===== config.mk =====
export PLATFORM = ihp-sg13g2
export DESIGN_NAME = fsm1_pulse_driver
export DESIGN_NICKNAME = d
export VERILOG_FILES = /design/src/rtl/fsm1_pkg.sv /design/src/rtl/fsm1_stim_fifo.sv /design/src/rtl/fsm1_pulse_driver.sv
export SDC_FILE = /design/constraint.sdc
export NUM_CORES = 1
export LEC_CHECK = 0
export ABC_AREA = 0
export BUFFER_PORTS_ARGS = -buffer_cell sg13g2_buf_2
export CAP_MARGIN = 30
export CORE_MARGIN = 24
export CORE_UTILIZATION = 43
export DETAILED_ROUTE_END_ITERATION = 12
export HOLD_SLACK_MARGIN = 0.15
export PLACE_DENSITY = 0.68
export SETUP_SLACK_MARGIN = 0.3
export SLEW_MARGIN = 20
export SYNTH_ARGS = -nofsm -noshare
export SYNTH_HDL_FRONTEND = slang
export SYNTH_SLANG_ARGS = --single-unit

===== constraint.sdc =====
create_clock -name GCLK_Pad -period 1.56 [get_ports GCLK_Pad]
set_clock_uncertainty 0.2 [all_clocks]
set_input_delay 0.156 -clock GCLK_Pad [delete_from_list [all_inputs] [get_ports GCLK_Pad]]
set_output_delay 0.156 -clock GCLK_Pad [all_outputs]
set_load 0.05 [all_outputs]

===== src/rtl/fsm1_pkg.sv =====
// Shared types and constants for the fsm1 pulse driver and its stimulus FIFO.
package fsm1_pkg;

  // Bit positions of the fields inside a raw 3-bit stimulus vector.
  localparam int STIM_IN1_BIT = 0;
  localparam int STIM_IN2_BIT = 1;
  localparam int STIM_RST_BIT = 2;
  localparam int STIM_W       = 3;

  // One FSM period's worth of stimulus: {reset, input2, input1}.
  typedef struct packed {
    logic rst;
    logic in2;
    logic in1;
  } stim_t;

  // Sequencer states.
  typedef enum logic [1:0] {
    IDLE     = 2'd0,
    RUN      = 2'd1,
    STOPPING = 2'd2
  } state_e;

  // Unpack a raw vector into named fields using the index constants above.
  function automatic stim_t to_stim(input logic [STIM_W-1:0] bits);
    stim_t s;
    s.rst = bits[STIM_RST_BIT];
    s.in2 = bits[STIM_IN2_BIT];
    s.in1 = bits[STIM_IN1_BIT];
    return s;
  endfunction

endpackage


===== src/rtl/fsm1_stim_fifo.sv =====
// Small synchronous FIFO holding queued stimulus vectors.
// Push is a valid/ready handshake where ready is !o_full; pop is a strobe
// that is ignored while empty. Pointers wrap naturally because DEPTH is a
// power of two. The storage array is not reset; emptiness is tracked by the
// occupancy counter, so a reset empties the FIFO regardless of contents.
module fsm1_stim_fifo #(
  parameter int WIDTH = 3,
  parameter int DEPTH = 8
) (
  input  logic             clk,
  input  logic             rst_n,
  input  logic             i_push_valid,
  input  logic [WIDTH-1:0] i_push_data,
  input  logic             i_pop,
  output logic [WIDTH-1:0] o_head,
  output logic             o_full,
  output logic             o_empty
);

  localparam int AW = (DEPTH > 1) ? $clog2(DEPTH) : 1;

  logic [WIDTH-1:0] r_mem [DEPTH];
  logic [AW-1:0]    r_wrPtr;
  logic [AW-1:0]    r_rdPtr;
  logic [AW:0]      r_count;
  logic             w_push;
  logic             w_pop;

  assign o_full  = (r_count == (AW+1)'(DEPTH));
  assign o_empty = (r_count == '0);
  assign w_push  = i_push_valid && !o_full;
  assign w_pop   = i_pop && !o_empty;
  assign o_head  = r_mem[r_rdPtr];

  // Storage write; contents only matter while counted as occupied.
  always_ff @(posedge clk) begin
    if (w_push) begin
      r_mem[r_wrPtr] <= i_push_data;
    end
  end

  // Pointer and occupancy bookkeeping; simultaneous push and pop cancel.
  always_ff @(posedge clk or negedge rst_n) begin
    if (!rst_n) begin
      r_wrPtr <= '0;
      r_rdPtr <= '0;
      r_count <= '0;
    end else begin
      if (w_push) begin
        r_wrPtr <= r_wrPtr + AW'(1);
      end
      if (w_pop) begin
        r_rdPtr <= r_rdPtr + AW'(1);
      end
      case ({w_push, w_pop})
        2'b10:   r_count <= r_count + (AW+1)'(1);
        2'b01:   r_count <= r_count - (AW+1)'(1);
        default: r_count <= r_count;
      endcase
    end
  end

endmodule


===== src/rtl/fsm1_pulse_driver.sv =====
// Stimulus sequencer for fsm1_route: turns queued {reset, input2, input1}
// vectors into narrow data pulses at mid-period plus a periodic FSM clock
// pulse at the end of each period, all on the fast GCLK_Pad timebase.
//
// All pulse outputs are registered from the *next* state and tick, so an
// output register holds the value belonging to the tick the counter shows
// in the same cycle. The head vector is popped on the edge that enters the
// DATA_OFS tick.
module fsm1_pulse_driver
  import fsm1_pkg::*;
#(
  parameter int PERIOD   = 40,
  parameter int CLK_W    = 1,
  parameter int DATA_OFS = 20,
  parameter int DATA_W   = 1,
  parameter int DEPTH    = 8,
  parameter int CNT_W    = 16
) (
  input  logic             GCLK_Pad,
  input  logic             reset_n_Pad,
  input  logic             run,
  input  logic             stim_valid,
  input  logic [2:0]       stim_data,
  output logic             stim_ready,
  output logic             fsm_clk_o,
  output logic             input1_o,
  output logic             input2_o,
  output logic             reset_o,
  output logic             period_strobe,
  output logic [CNT_W-1:0] vec_count,
  output logic [CNT_W-1:0] idle_count,
  output logic             busy
);

  localparam int TICK_W = $clog2(PERIOD);
  localparam logic [TICK_W-1:0] LAST_TICK  = TICK_W'(PERIOD - 1);
  localparam logic [TICK_W-1:0] CLK_START  = TICK_W'(PERIOD - CLK_W);
  localparam logic [TICK_W-1:0] DATA_START = TICK_W'(DATA_OFS);
  localparam logic [TICK_W-1:0] DATA_END   = TICK_W'(DATA_OFS + DATA_W - 1);

  state_e              r_state;
  state_e              w_stateNext;
  logic [TICK_W-1:0]   r_tick;
  logic [TICK_W-1:0]   w_tickNext;
  logic                w_lastTick;
  logic                w_activeNext;
  logic                w_dataTick;
  logic                w_dataWindow;
  logic                w_pop;
  logic                w_fifoFull;
  logic                w_fifoEmpty;
  logic [STIM_W-1:0]   w_headBits;
  stim_t               w_head;
  stim_t               r_vec;
  stim_t               w_vecNext;
  logic                r_fsmClk;
  logic                r_strobe;
  logic                r_in1;
  logic                r_in2;
  logic                r_rst;
  logic [CNT_W-1:0]    r_vecCount;
  logic [CNT_W-1:0]    r_idleCount;

  fsm1_stim_fifo #(
    .WIDTH (STIM_W),
    .DEPTH (DEPTH)
  ) u_fifo (
    .clk          (GCLK_Pad),
    .rst_n        (reset_n_Pad),
    .i_push_valid (stim_valid),
    .i_push_data  (stim_data),
    .i_pop        (w_pop),
    .o_head       (w_headBits),
    .o_full       (w_fifoFull),
    .o_empty      (w_fifoEmpty)
  );

  // Ready is held low while reset is asserted so nothing appears accepted.
  assign stim_ready   = reset_n_Pad && !w_fifoFull;
  assign w_head       = to_stim(w_headBits);
  assign w_lastTick   = (r_tick == LAST_TICK);
  assign w_activeNext = (w_stateNext != IDLE);
  assign w_dataTick   = w_activeNext && (w_tickNext == DATA_START);
  assign w_pop        = w_dataTick && !w_fifoEmpty;
  assign w_dataWindow = w_activeNext && (w_tickNext >= DATA_START) &&
                        (w_tickNext <= DATA_END);

  // State and tick counter registers.
  always_ff @(posedge GCLK_Pad or negedge reset_n_Pad) begin
    if (!reset_n_Pad) begin
      r_state <= IDLE;
      r_tick  <= '0;
    end else begin
      r_state <= w_stateNext;
      r_tick  <= w_tickNext;
    end
  end

  // Next state and tick: a stop request lets the current period finish,
  // and a run request during the tail of a stop resumes without a gap.
  always_comb begin
    w_stateNext = r_state;
    w_tickNext  = r_tick;
    case (r_state)
      IDLE: begin
        w_tickNext = '0;
        if (run) begin
          w_stateNext = RUN;
        end
      end
      RUN: begin
        w_tickNext = w_lastTick ? '0 : r_tick + TICK_W'(1);
        if (!run) begin
          w_stateNext = w_lastTick ? IDLE : STOPPING;
        end
      end
      STOPPING: begin
        w_tickNext = w_lastTick ? '0 : r_tick + TICK_W'(1);
        if (run) begin
          w_stateNext = RUN;
        end else if (w_lastTick) begin
          w_stateNext = IDLE;
        end
      end
      default: begin
        w_stateNext = IDLE;
        w_tickNext  = '0;
      end
    endcase
  end

  // Vector held for this period's data window: loaded from the FIFO head on
  // a pop, cleared when the data tick finds the FIFO empty.
  always_comb begin
    w_vecNext = r_vec;
    if (w_dataTick) begin
      w_vecNext = w_pop ? w_head : '0;
    end
  end

  // Registered pulse outputs, including the held data vector.
  always_ff @(posedge GCLK_Pad or negedge reset_n_Pad) begin
    if (!reset_n_Pad) begin
      r_vec    <= '0;
      r_fsmClk <= 1'b0;
      r_strobe <= 1'b0;
      r_in1    <= 1'b0;
      r_in2    <= 1'b0;
      r_rst    <= 1'b0;
    end else begin
      r_vec    <= w_vecNext;
      r_fsmClk <= w_activeNext && (w_tickNext >= CLK_START);
      r_strobe <= w_activeNext && (w_tickNext == CLK_START);
      r_in1    <= w_dataWindow && w_vecNext.in1;
      r_in2    <= w_dataWindow && w_vecNext.in2;
      r_rst    <= w_dataWindow && w_vecNext.rst;
    end
  end

  // Saturating statistics: issued vectors and periods that found no data.
  always_ff @(posedge GCLK_Pad or negedge reset_n_Pad) begin
    if (!reset_n_Pad) begin
      r_vecCount  <= '0;
      r_idleCount <= '0;
    end else begin
      if (w_pop && (r_vecCount != '1)) begin
        r_vecCount <= r_vecCount + CNT_W'(1);
      end
      if (w_dataTick && w_fifoEmpty && (r_idleCount != '1)) begin
        r_idleCount <= r_idleCount + CNT_W'(1);
      end
    end
  end

  assign fsm_clk_o     = r_fsmClk;
  assign period_strobe = r_strobe;
  assign input1_o      = r_in1;
  assign input2_o      = r_in2;
  assign reset_o       = r_rst;
  assign vec_count     = r_vecCount;
  assign idle_count    = r_idleCount;
  assign busy          = (r_state != IDLE);

endmodule


# --- Word level (Yosys, flattened, before mapping) ---
# Memories as Yosys holds them, arrays and structs flattened.
# Cells that the tools add are included.
classes:
  order_cmp: 3
  eq_ne: 10
  mux: 13
  n_reduce_logical: 23
  n_addsub: 7
ops:
  columns: ["cell", "count"]
  rows:
  - ["adder 16 x 1 -> 16 bit (second input constant)", 2]
  - ["inequality test 16 bit (second input constant)", 2]
  - ["logical AND 1 bit", 15]
  - ["equality test 6 bit (second input constant)", 2]
  - ["2-to-1 mux 6 bit", 2]
  - ["2-to-1 mux 2 bit", 5]
  - ["one-hot mux 4 bit (2 select lines)", 1]
  - ["adder 3 x 1 -> 3 bit (second input constant)", 2]
  - ["adder 6 x 1 -> 6 bit (second input constant)", 1]
  - ["equality test 6 x 5 -> 1 bit (second input constant)", 1]
  - ["greater-or-equal comparator 6 x 5 -> 1 bit (second input constant)", 1]
  - ["greater-or-equal comparator 6 bit (second input constant)", 1]
  - ["<= comparator 6 x 5 -> 1 bit (second input constant)", 1]
  - ["2-to-1 mux 3 bit", 2]
  - ["one-hot mux 2 bit (3 select lines)", 1]
  - ["nonzero test 2 bit", 3]
  - ["adder 4 x 1 -> 4 bit (second input constant)", 1]
  - ["equality test 2 x 1 -> 1 bit (second input constant)", 2]
  - ["equality test 2 bit (second input constant)", 2]
  - ["equality test 4 bit (second input constant)", 1]
  - ["zero test 4 bit", 1]
  - ["subtractor 4 x 1 -> 4 bit (second input constant)", 1]
  - ["zero test 1 bit", 2]
  - ["zero test 2 bit", 1]
  - ["other kinds (2)", 3]
totals:
  regBits: 58
  ram_bits: 24
  in_bits: 7
  memories: 1
  wordCells: 72
memory_table:
  columns: ["name", "words", "word_bits", "read_ports", "rd_clocked_by_memory_dff", "write_ports", "line_no", "text"]
  rows:
  - ["u_fifo.r_mem", 8, 3, 1, 0, 1, "fsm1_stim_fifo.sv:22", "logic [WIDTH-1:0] r_mem [DEPTH];"]

# --- Depth between registers and ports, before layout ---
# Gate-level depths: netlist of the first run.
depth:
  word_depth: 10
  depth_mapped: 7

# --- Modules after synthesis ---
# From an unflattened synthesis of the first run, not the netlist that was laid out.
unflattened:
  hier_cells: 340
  area_unflattened_um2: 6978.1
by_module_without_submodules:
  columns: ["module", "cells_per_inst", "n_inst", "area_each_um2", "seq_area_each_um2"]
  rows:
  - ["fsm1_pulse_driver", 205, 1, 3844.7, 2204.5]
  - ["fsm1_stim_fifo", 135, 1, 3133.4, 1665.6]

# --- Worst setup path before layout of the first run ---
# OpenSTA, ideal clock, no wires.
synth_path:
  kind: "register -> register"
  from: "reg r_idleCount[1], in the netlist idle_count[1]"
  to: "reg r_idleCount[14], in the netlist idle_count[14]"
  arrival_ps: 1331
  setup_time_ps: 124
  path_slack_ps: -95
  stages_incl_launch_ff: 6
  n_path_buf: 0
  cell_sequence: "dfrbpq_1 > nand4_1 > inv_1 > nand4_1 > nor4_1 > mux2_1"
synth_between:
  elab_chain_len: 2
  elab_cells_between_ends: 3
  classes_between: "1 x add/sub; 1 x eq/ne; 1 x reduce/logical"
synth_lines:
  columns: ["item", "line_no", "text"]
  rows:
  - ["start, declared", "fsm1_pulse_driver.sv:62", "logic [CNT_W-1:0] r_idleCount;"]
  - ["start signal, assigned", "fsm1_pulse_driver.sv:170", "r_idleCount <= r_idleCount + CNT_W'(1);"]
  - ["branches (longest 2 deep; another with adder 16 x 1 -> 16 bit)", null, null]
# Parallel ways; which one is timed is not known.
# A chain may end at the register's enable or synchronous reset.

# --- Final worst setup path of the first run ---
layout_path:
  from: "reg r_tick[2]"
  to: "reg r_vecCount[14], in the netlist vec_count[14]"
layout_between:
  elab_chain_len: 8
  elab_cells_between_ends: 14
  classes_between: "1 x add/sub; 2 x eq/ne; 7 x mux; 4 x reduce/logical"
layout_lines:
  columns: ["item", "line_no", "text"]
  rows:
  - ["start, declared", "fsm1_pulse_driver.sv:43", "logic [TICK_W-1:0] r_tick;"]
  - ["start signal, assigned", "fsm1_pulse_driver.sv:95", "r_tick <= w_tickNext;"]
  - ["branches (longest 5 deep; another with adder 6 x 1 -> 6 bit)", null, null]
  - ["logical AND 1 bit (*)", "fsm1_pulse_driver.sv:83", "assign w_dataTick = w_activeNext && (w_tickNext == DATA_START);"]
  - ["logical AND 1 bit (*)", "fsm1_pulse_driver.sv:84", "assign w_pop = w_dataTick && !w_fifoEmpty;"]
  - ["logical AND 1 bit (*)", "fsm1_pulse_driver.sv:166", "if (w_pop && (r_vecCount != '1)) begin"]
  - ["end signal, assigned", "fsm1_pulse_driver.sv:167", "r_vecCount <= r_vecCount + CNT_W'(1);"]
  - ["end, declared", "fsm1_pulse_driver.sv:61", "logic [CNT_W-1:0] r_vecCount;"]
# Every way passes the cells marked *.

==> summary.md, run 1 <==
| Metric | Value |
|---|---|
| Commonest cells in the netlist | `79 x dfrbpq_1, 27 x mux2_1, 22 x nor2_1, 22 x xnor2_1, 20 x nand2_1` |
| Final Cycle Share | `94.3%` |
| GRT overflow | `0` |
| Mean post-synth cell area | `20.6 um^2` |
| Initial antenna violation count | `0` |
| Global-route Metal2 utilization | `17.4%` |
| Max-slew violation count | `0` |
| # nets final | `607` |
| CP Data Arrival Time | `1.49 ns` |
| Final TNS setup | `0 ns` |
| Mapped Area | `0.00675 mm^2` |
| Layout area overhead | `50.7%` |
| Max FO, Critical Path | `5` |
| Area share of the largest cell type after synthesis | `57.4%` |
| Global Route Metal3 Usage | `8.22%` |
| Fill cells | `680` |
| Final-report setup violation count | `0` |
| Ant diodes | `0` |
| Largest net degree at the start of global routing | `17` |
| Number of buffers created by CTS | `17` |
| Leakage | `389 nW` |
| Largest area contributor in the netlist | `dfrbpq_1` |
| Cells on worst reg2reg path | `8` |
| Later-pin clock latency in the skew report | `0.34 ns` |
| Core Footprint | `0.0151 mm^2` |
| Die area | `0.0300 mm^2` |
| Worst vdd ir | `5290 uV` |
| Synth top area cells | `dfrbpq_1 57%, mux2_1 7.3%, xnor2_1 4.7%` |
| Final Hold Fails | `0` |
| Storage cell area | `0.00393 mm^2` |
| Row count | `32` |
| #FFs+latches synth | `79` |
| DR pass1 iterations | `4` |
| Synth cell types | `32` |
| Main synth FF type | `dfrbpq_1` |
| Tap Count | `0` |
| RR Startpoint | `r_tick[2]` |
| Clock sink count | `79` |
| Reg-to-reg setup timing slack | `0.09 ns` |
| Status | `finished with violations` |
| CTS tree | `done` |
| Total Wirelength | `14.0 mm` |
| GRT Overall Usage | `6.16%` |
| WHS Path Cells | `1` |
| Vias | `3334` |
| Die Ht | `173 um` |
| Count of input and output buffers | `45` |
| Failing checks | `max-fanout violations` |
| RSZ-0062 raised after global routing | `true` |
| Required time worst endpoint | `1.58 ns` |
| H-tree levels | `4` |
| CP Capture Type | `register` |
| Yosys warns | `1` |
| Worst Setup Start Kind | `register` |
| Cell with the most instances after synthesis | `dfrbpq_1` |
| Area of the multi-input gates | `0.00305 mm^2` |
| Number of remaining DRC errors | `0` |
| RePlAce Congestion | `0.506` |
| Initial Utilization | `44.7%` |
| Clk pin slew, worst setup/hold paths | `0.03 ns` |
| Hold Crit Start | `u_fifo.r_rdPtr[2]` |
| Crit path time final | `1.47 ns` |
| Worst Hold Class | `reg2reg` |
| Die W | `173 um` |
| Busiest layer in global routing | `Metal2` |
| Number of global-route vias before repair | `3233` |
| Number of DRC markers in iteration 0 | `238` |
| Io pins | `46` |
| Final ANT Viol Nets | `0` |
| Slew @ Worst Pin | `0.337 ns` |
| Seq/Total Area, Yosys | `57.4%` |
| DR vias/cell | `5.45` |
| Crit Path Class | `reg2reg` |
| Pwr/cell area | `605 mW/mm^2` |
| Slew headroom | `86.5%` |
| Max-fanout violation count | `1` |
| Root Driver | `buf_4` |
| Reg2reg end | `vec_count[14]` |
| Hold endpoint | `u_fifo.r_rdPtr[2]` |
| Global-route wire length before repair | `21.5 mm` |
| Max Cap Viol | `0` |
| WL/cell | `22.9 um` |
| Post-DP HPWL | `8.19 mm` |
| Clock Tree Buf Depth | `2` |
| Share of cells above drive strength 1 | `29.7%` |
| Total power | `6.15 mW` |
| Metal4 Usage GRT | `0.0437%` |
| Syn Inst Count | `328` |
| Fmax | `680 MHz` |
==> how the worst max path moves through the flow <==
| stage | end | from | slack [ns] | cells past startpoint |
|---|---|---|---|---|
| floorplan | idle_count[14] | idle_count[3] | 0.05 | 5 |
| global placement | idle_count[3] | r_tick[0] | 0.07 | 6 |
| detailed placement | idle_count[3] | r_tick[0] | 0.02 | 6 |
| CTS | vec_count[14] | r_tick[1] | 0.18 | 7 |
| global route | vec_count[14] | r_tick[3] | 0.03 | 8 |
| finish | vec_count[14] | r_tick[2] | 0.09 | 8 |
==> routing by layer <==
| layer | routed length, um | vias up |
|---|---|---|
| Metal5 | 0 | - |
| Metal4 | 424 | 0 |
| Metal3 | 5410 | 82 |
| Metal2 | 8170 | 1490 |
| Metal1 | - | 1762 |
==> power by group <==
| group | total (mW) | internal [mW] | switching [mW] |
|---|---|---|---|
| clock network | 1.41 | 0.868 | 0.545 |
| logic | 1.23 | 0.823 | 0.407 |
| registers | 3.51 | 3.33 | 0.174 |
| total | 6.15 | 5.03 | 1.13 |
==> repair_timing <==
item	4_1_cts	5_1_grt
endpoints found under the hold margin	65	6
pin swaps	46	37
setup buffers	86	31
resized for setup	46	29
setup endpoints to repair	62	72
hold buffers	45	1
==> sequential cells by signal, indices dropped and copies added (netlist names) <==
name            flops
vec_count          16
input2_o            1
r_state             2
input1_o            1
fsm_clk_o           1
reset_o             1
r_tick              6
u_fifo.r_rdPtr      3
idle_count         16
period_strobe       1
u_fifo.r_wrPtr      3
u_fifo.r_count      4
u_fifo.r_mem       24
==> placed cells by master, fill, tap and decap left out, types with 12 or more instances in the layout <==
cell type / synthesis / final
buf_1: 4 / 126
buf_2: 2 / 67
dfrbpq_1: 79 / 48
dlygate4sd3_1: 0 / 45
dfrbpq_2: 0 / 31
mux2_1: 27 / 27
buf_8: 0 / 25
tiehi: 1 / 24
xnor2_1: 22 / 22
inv_1: 17 / 18
nor4_2: 0 / 16
xor2_1: 16 / 16
nand2_1: 20 / 15
nor3_2: 1 / 14
nor2_1: 22 / 13
nand4_1: 13 / 13
nand3_1: 12 / 12
==> layout make-up <==
cell class                 count  area share [%]
clock inverter                 1          0.0535
sequential                    79            38.6
tie                           24            1.71
timing repair buffer         238            23.9
inverter                      17           0.910
clock buffer                  30            4.78
multi-input combinational    223            30.0
==> metrics by stage <==
step | hold WS, ns | std cells | worst slack [ns] | util, % | area [um^2]
floorplan | 0.0147 | 351 | 0.0544 | - | 7150
global placement | 0.0701 | 419 | 0.0695 | 51.0 | 7690
detailed placement | 0.0749 | 419 | 0.0154 | 51.0 | 7690
CTS | 0.151 | 581 | 0.184 | 65.0 | 9810
global route | 0.155 | 612 | 0.0339 | 67.4 | 10200
finish | 0.148 | 612 | 0.0889 | 67.4 | 10200
==> cells by family (layout without fill, tap and decap cells) <==
group,Yosys count,count (layout),share of synthesized area (%)
xor gates and xnor gates,38,38,8.18
and+or+nand+nor,132,132,18.2
DFF,79,79,57.4
other,1,24,0.108
AOI/OAI and AO/OA,20,20,2.98
buffers and inverters,25,286,2.50
muxes,33,33,10.7
==> worst max-delay path, stage by stage, from the launching register on <==
cell and delay (ns):
dfrbpq_2 0.20, nand3b_1 0.17, nor3_2 0.12, buf_2 0.13
buf_1 0.08, nand4_1 0.08, buf_2 0.12, nor3_2 0.09
mux2_1 0.17
No activity file was read; power rests on OpenSTA's default activity.
==> run 2: changes to the inputs <==
- REMOVE_ABC_BUFFERS: unset -> 1
==> run 2 against run 1 <==
  * The run still ends with max-fanout violations unresolved
  * Largest cell class unchanged
  * Sequential share of layout area up 0.55 points
  * Setup slack worse by 0.0091 ns
  * Wire length up 4.3%
  * Worst hold slack better by 0.0018 ns
  * Core utilization down 1.3 points
  * Critical endpoint is now vec_count[11]
  * Design area down 2.0%
  * Combinational power about the same
==> summary.md, run 2 (same netlist as run 1, synthesis figures left out) <==
| Metric | Value |
|---|---|
| Dpl cell area | `0.00763 mm^2` |
| Crit. path cell count | `8` |
| Largest Register | `u_fifo.r_mem` |
| Crit path buffers/inverters | `4` |
| Final Instance Area | `0.00997 mm^2` |
| Slew headroom | `85.8%` |
| Final Cycle Share | `94.9%` |
| Number of DRC markers in iteration 0 | `229` |
| Fmax | `676 MHz` |
| Layout area overhead | `47.8%` |
| Fill cells | `681` |
| Clock sink count | `79` |
| Tap Count | `0` |
| Total Wirelength | `14.6 mm` |
| Max-fanout violation count | `1` |
| CP delay by family, top | `simple AND/OR/NAND/NOR gates` |
| Utilization after layout | `66.0%` |
| RSZ-0062 raised after global routing | `true` |
| RePlAce Congestion | `0.521` |
| Worst Setup Start Kind | `register` |
| # nets final | `581` |
| Area of the multi-input gates | `0.00304 mm^2` |
| Global-route wire length before repair | `22.4 mm` |
| Die W | `173 um` |
| RR Startpoint | `vec_count[3]` |
| Slew @ Worst Pin | `0.355 ns` |
| Crit path time final | `1.48 ns` |
| Row count | `32` |
| Fin cells | `573` |
| Final Hold Fails | `0` |
| GRT Overall Usage | `6.31%` |
| Number of buffers created by CTS | `17` |
| Cells on worst reg2reg path | `8` |
| Clk pin slew, worst setup/hold paths | `0.03 ns` |
| Final ANT Viol Nets | `0` |
| Reg2reg end | `vec_count[11]` |
| Worst path cell trace | `nand4_1 > buf_1 > buf_2 > or4_1 > buf_2 > nor4_2 > buf_1 > a21oi_1` |
| Die area | `0.0300 mm^2` |
| Slowest CP cell | `dfrbpq_2` |
| Die Ht | `173 um` |
| Final-report setup violation count | `0` |
| Clock Tree Buf Depth | `2` |
| Io pins | `46` |
| Later-pin clock latency in the skew report | `0.33 ns` |
| Ant diodes | `0` |
| Largest net degree at the start of global routing | `17` |
| Worst Hold Class | `reg2reg` |
| Reg-to-reg setup timing slack | `0.08 ns` |
| Total power | `6.08 mW` |
| Status | `finished with violations` |
| WL/cell | `25.5 um` |
| Max FO, Critical Path | `2` |
| H-tree levels | `4` |
| Failing checks | `max-fanout violations` |
| Crit path to | `vec_count[11]` |
| DR vias/cell | `5.80` |
| CP Data Arrival Time | `1.49 ns` |
| Root Driver | `buf_4` |
| Vias | `3324` |
| Most common cell after layout, fill and taps aside | `buf_1` |
| Worst vdd ir | `7740 uV` |
| Number of global-route vias before repair | `3372` |
| Max FFs per register | `24` |
| Max Cap Viol | `0` |
| Required time worst endpoint | `1.57 ns` |
| Placed insts | `435` |
| Share of cells above drive strength 1 | `30.0%` |
| Core Footprint | `0.0151 mm^2` |
| Initial Utilization | `44.7%` |
| CP Capture Type | `register` |
| Crit Path Class | `reg2reg` |
| PnR worst setup slack | `0.0799 ns` |
| DR pass1 iterations | `4` |
| Worst Setup SP | `vec_count[3]` |
| Slowest stage delay, CP | `0.19 ns` |
| Max-slew violation count | `0` |
| Commonest non-fill, non-tap cells in the layout | `80 x buf_1, 66 x buf_2, 60 x dfrbpq_1` |
| Count of input and output buffers | `45` |
| Leakage | `403 nW` |
| Storage cell area | `0.00390 mm^2` |
| Number of remaining DRC errors | `0` |
| Pwr/cell area | `610 mW/mm^2` |
| CTS tree | `done` |
| Placement Setup Slack | `0.0617 ns` |
| Post-DP HPWL | `8.63 mm` |
| GRT overflow | `0` |
| Initial antenna violation count | `0` |
run 2: power breakdown:
part / internal (mW) / switching [mW]
Sequential: 3.33 / 0.206
Clock: 0.774 / 0.515
Combinational: 0.842 / 0.406
run 2: area by class of cell:
type                       instances  share of cell area (%)
clock buffer                      17                    3.93
clock inverter                     1                  0.0546
inverter                          17                   0.946
multi-input combinational        223                    30.5
sequential                        79                    39.2
tie                               24                    1.75
timing repair buffer             212                    23.6
run 2: timing repair:
action,CTS,global route
resized for setup,91,23
endpoints found under the setup margin,61,71
endpoints found under the hold margin,66,6
pin swaps,48,34
hold buffers,49,1
setup buffers,46,25
run 2: worst min path at each step:
stage	start	to	slack, ns	cells after the start
floorplan	run	r_state[1]	0.01	1
finish	u_fifo.r_mem[4][1]	u_fifo.r_mem[4][1]	0.15	1
global placement	idle_count[3]	idle_count[3]	0.08	1
global route	r_tick[0]	r_tick[0]	0.16	2
CTS	r_tick[0]	r_tick[0]	0.15	2
detailed placement	r_state[0]	r_state[0]	0.09	1
run 2: layer usage:
metal	part of all wire [%]	global-route usage [%]	routed length (um)	up-vias
Metal1	-	-	-	1697
Metal2	56	16.2	8130	1537
Metal3	42	9.72	6070	90
Metal4	2.8	0	408	0
Metal5	0	0	0	-
run 2: metrics by stage:
step	TNS (ns)	hold WS, ns
4_1_cts	0	0.151
3_3_place_gp	0	0.0754
2_1_floorplan	-0.290	0.0147
5_1_grt	-0.00111	0.162
3_5_place_dp	0	0.0858
6_report	0	0.150
==> run 3: changes to the inputs <==
- CORE_UTILIZATION: 43 -> 45
- CTS_BUF_LIST: unset -> sg13g2_buf_8
- PLACE_DENSITY: 0.68 -> 0.71
- SLEW_MARGIN: 20 -> unset
==> run 3 against run 2 <==
  * The run still ends with max-fanout violations unresolved
  * Sequential cell count unchanged
  * First-iteration DRC count decreased by 18%
  * Total power decreased by 0.89%
  * Maximum frequency decreased by 4.7%
  * Setup slack got worse by 0.072 ns
  * Non-clock buffer count decreased by 2
  * Register-to-register slack got worse by 0.07 ns
  * Cell count decreased by 0.35%
  * Core utilization increased by 2.6 points
  * Clock power about the same
  * Worst hold slack got worse by 0.0014 ns
  * Count of clock-buffer cells in the layout unchanged
==> summary.md, run 3 (same netlist as run 1, synthesis figures left out) <==
| Metric | Value |
|---|---|
| Slowest stage delay, CP | `0.21 ns` |
| Worst Setup SP | `r_tick[0]` |
| Number of remaining DRC errors | `0` |
| DR vias/cell | `5.81` |
| Worst Setup Start Kind | `register` |
| Commonest non-fill, non-tap cells in the layout | `84 x buf_1, 64 x buf_2, 60 x dfrbpq_1` |
| Die Ht | `170 um` |
| Root Driver | `buf_8` |
| Status | `finished with violations` |
| Dpl cell area | `0.00759 mm^2` |
| Failing checks | `max-fanout violations` |
| Crit path time final | `1.55 ns` |
| Largest net degree at the start of global routing | `17` |
| Slew @ Worst Pin | `0.258 ns` |
| Share of cells above drive strength 1 | `27.8%` |
| Fill cells | `619` |
| Final Cycle Share | `99.5%` |
| PnR worst setup slack | `0.00754 ns` |
| Io pins | `46` |
| Required time worst endpoint | `1.46 ns` |
| Count of input and output buffers | `45` |
| Pwr/cell area | `612 mW/mm^2` |
| Slowest CP cell | `nand3_1` |
| Final TNS setup | `0 ns` |
| CP Data Arrival Time | `1.45 ns` |
| Final-report setup violation count | `0` |
| Total Wirelength | `13.8 mm` |
| Clock sink count | `79` |
| Clock Tree Buf Depth | `2` |
| Initial antenna violation count | `0` |
| RePlAce Congestion | `0.549` |
| Crit path buffers/inverters | `5` |
| Worst path cell trace | `buf_2 > and4_1 > a22oi_1 > nand3_1 > buf_1 > buf_1 > buf_1 > buf_2 > nor3_2 > xnor2_1` |
| # nets final | `579` |
| Max FO, Critical Path | `4` |
| Worst Hold Class | `reg2reg` |
| CTS tree | `done` |
| Ant diodes | `0` |
| Routed wl Metal4 | `408 um` |
| Initial Utilization | `47.0%` |
| Number of buffers created by CTS | `17` |
| Max Cap Viol | `0` |
| Max-fanout violation count | `1` |
| Crit. path cell count | `10` |
| Global-route wire length before repair | `21.4 mm` |
| RSZ-0062 raised after global routing | `true` |
| Max-slew violation count | `0` |
| Layout area overhead | `45.8%` |
| Fmax | `644 MHz` |
| Final ANT Viol Nets | `0` |
| Crit Path Class | `reg2reg` |
| GRT overflow | `0` |
| Leakage | `365 nW` |
| CP delay by family, top | `buffers and inverters` |
| RR Startpoint | `r_tick[0]` |
| Die W | `170 um` |
| Tap Count | `0` |
| Reg-to-reg setup timing slack | `0.008 ns` |
| Final Hold Fails | `0` |
| Placement Setup Slack | `0.0362 ns` |
| Worst vdd ir | `7230 uV` |
| Cells on worst reg2reg path | `10` |
| Final Instance Area | `0.00984 mm^2` |
| Number of DRC markers in iteration 0 | `188` |
| Routed length on Metal2 | `7.71 mm` |
| Post-DP HPWL | `8.34 mm` |
| Routed length on Metal3 | `5.63 mm` |
| Largest Register | `u_fifo.r_mem` |
| Row count | `31` |
| Number of global-route vias before repair | `3371` |
| CP Capture Type | `register` |
| Critical Path Most Common Cell | `buf_1` |
| WHS Path Cells | `2` |
| Core Footprint | `0.0143 mm^2` |
| Most common cell after layout, fill and taps aside | `buf_1` |
| Clk pin slew, worst setup/hold paths | `0.03 ns` |
| Hold Crit Start | `r_tick[4]` |
| Die area | `0.0290 mm^2` |
| GRT Overall Usage | `6.40%` |
| WL/cell | `24.1 um` |
| Later-pin clock latency in the skew report | `0.22 ns` |
| DR pass1 iterations | `4` |
| Vias | `3317` |
| H-tree levels | `4` |
| Slew headroom | `89.7%` |
| Max FFs per register | `24` |
[run 3: cell types whose count changed in the layout (fill, tap and decap cells not counted), moves of 3 or more]
cell,before,now
nor2_2,7,4
buf_1,80,84
buf_8,30,26
nor2_1,15,18
[run 3: repair_timing]
action                     4_1_cts  5_1_grt
setup buffers                   56       17
setup endpoints to repair       64       76
resized for setup               68       28
pin swaps                       39       32
hold endpoints to repair        56        0
hold buffers                    48        0
[run 3: metal layers]
| metal | track usage (%) | vias up | part of all wire [%] |
|---|---|---|---|
| Metal1 | - | 1694 | - |
| Metal2 | 17.0 | 1534 | 56 |
| Metal3 | 9.43 | 87 | 41 |
| Metal4 | 0.0312 | 2 | 3.0 |
| Metal5 | 0 | - | 0.029 |
[run 3: power breakdown]
group | switching [mW] | total [mW] | internal [mW]
combinational | 0.386 | 1.21 | 0.824
clock | 0.504 | 1.30 | 0.793
sequential | 0.179 | 3.52 | 3.34
total | 1.07 | 6.02 | 4.95
[run 3: area by class of cell]
| cell class | instances | area [um^2] | share of cell area [%] |
|---|---|---|---|
| Clock buffer | 17 | 401 | 4.08 |
| Sequential cell | 79 | 3900 | 39.7 |
| Inverter | 17 | 94.3 | 0.959 |
| Timing Repair Buffer | 210 | 2260 | 22.9 |
| Tie cell | 24 | 174 | 1.77 |
| Clock inverter | 1 | 5.44 | 0.0553 |
| Multi-Input combinational cell | 223 | 3000 | 30.5 |
[run 3: worst register-to-register path, stage by stage (launching register included)]
cell,delay (ns)
dfrbpq_2,0.19
buf_2,0.08
and4_1,0.10
a22oi_1,0.15
nand3_1,0.21
buf_1,0.12
buf_1,0.07
buf_1,0.07
buf_2,0.08
nor3_2,0.08
xnor2_1,0.10
[run 3: path summary, 6_finish.rpt]
check	to
max in group asynchronous	idle_count[9]
hold / removal	r_tick[4]
hold reg to reg	r_tick[4]
min in group asynchronous	idle_count[10]
setup / recovery	idle_count[4]
setup reg to reg	idle_count[4]
[run 3: per-stage QoR]
| step | instances | hold slack (ns) | utilization [%] | total power [mW] |
|---|---|---|---|---|
| after floorplan | 343 | 0.0147 | - | 4.00 |
| after global placement | 432 | 0.0773 | 52.9 | 4.19 |
| after detailed placement | 432 | 0.0823 | 52.9 | 4.22 |
| after CTS | 554 | 0.151 | 66.7 | 5.97 |
| after global routing | 571 | 0.177 | 68.6 | 6.25 |
| final | 571 | 0.149 | 68.6 | 6.02 |
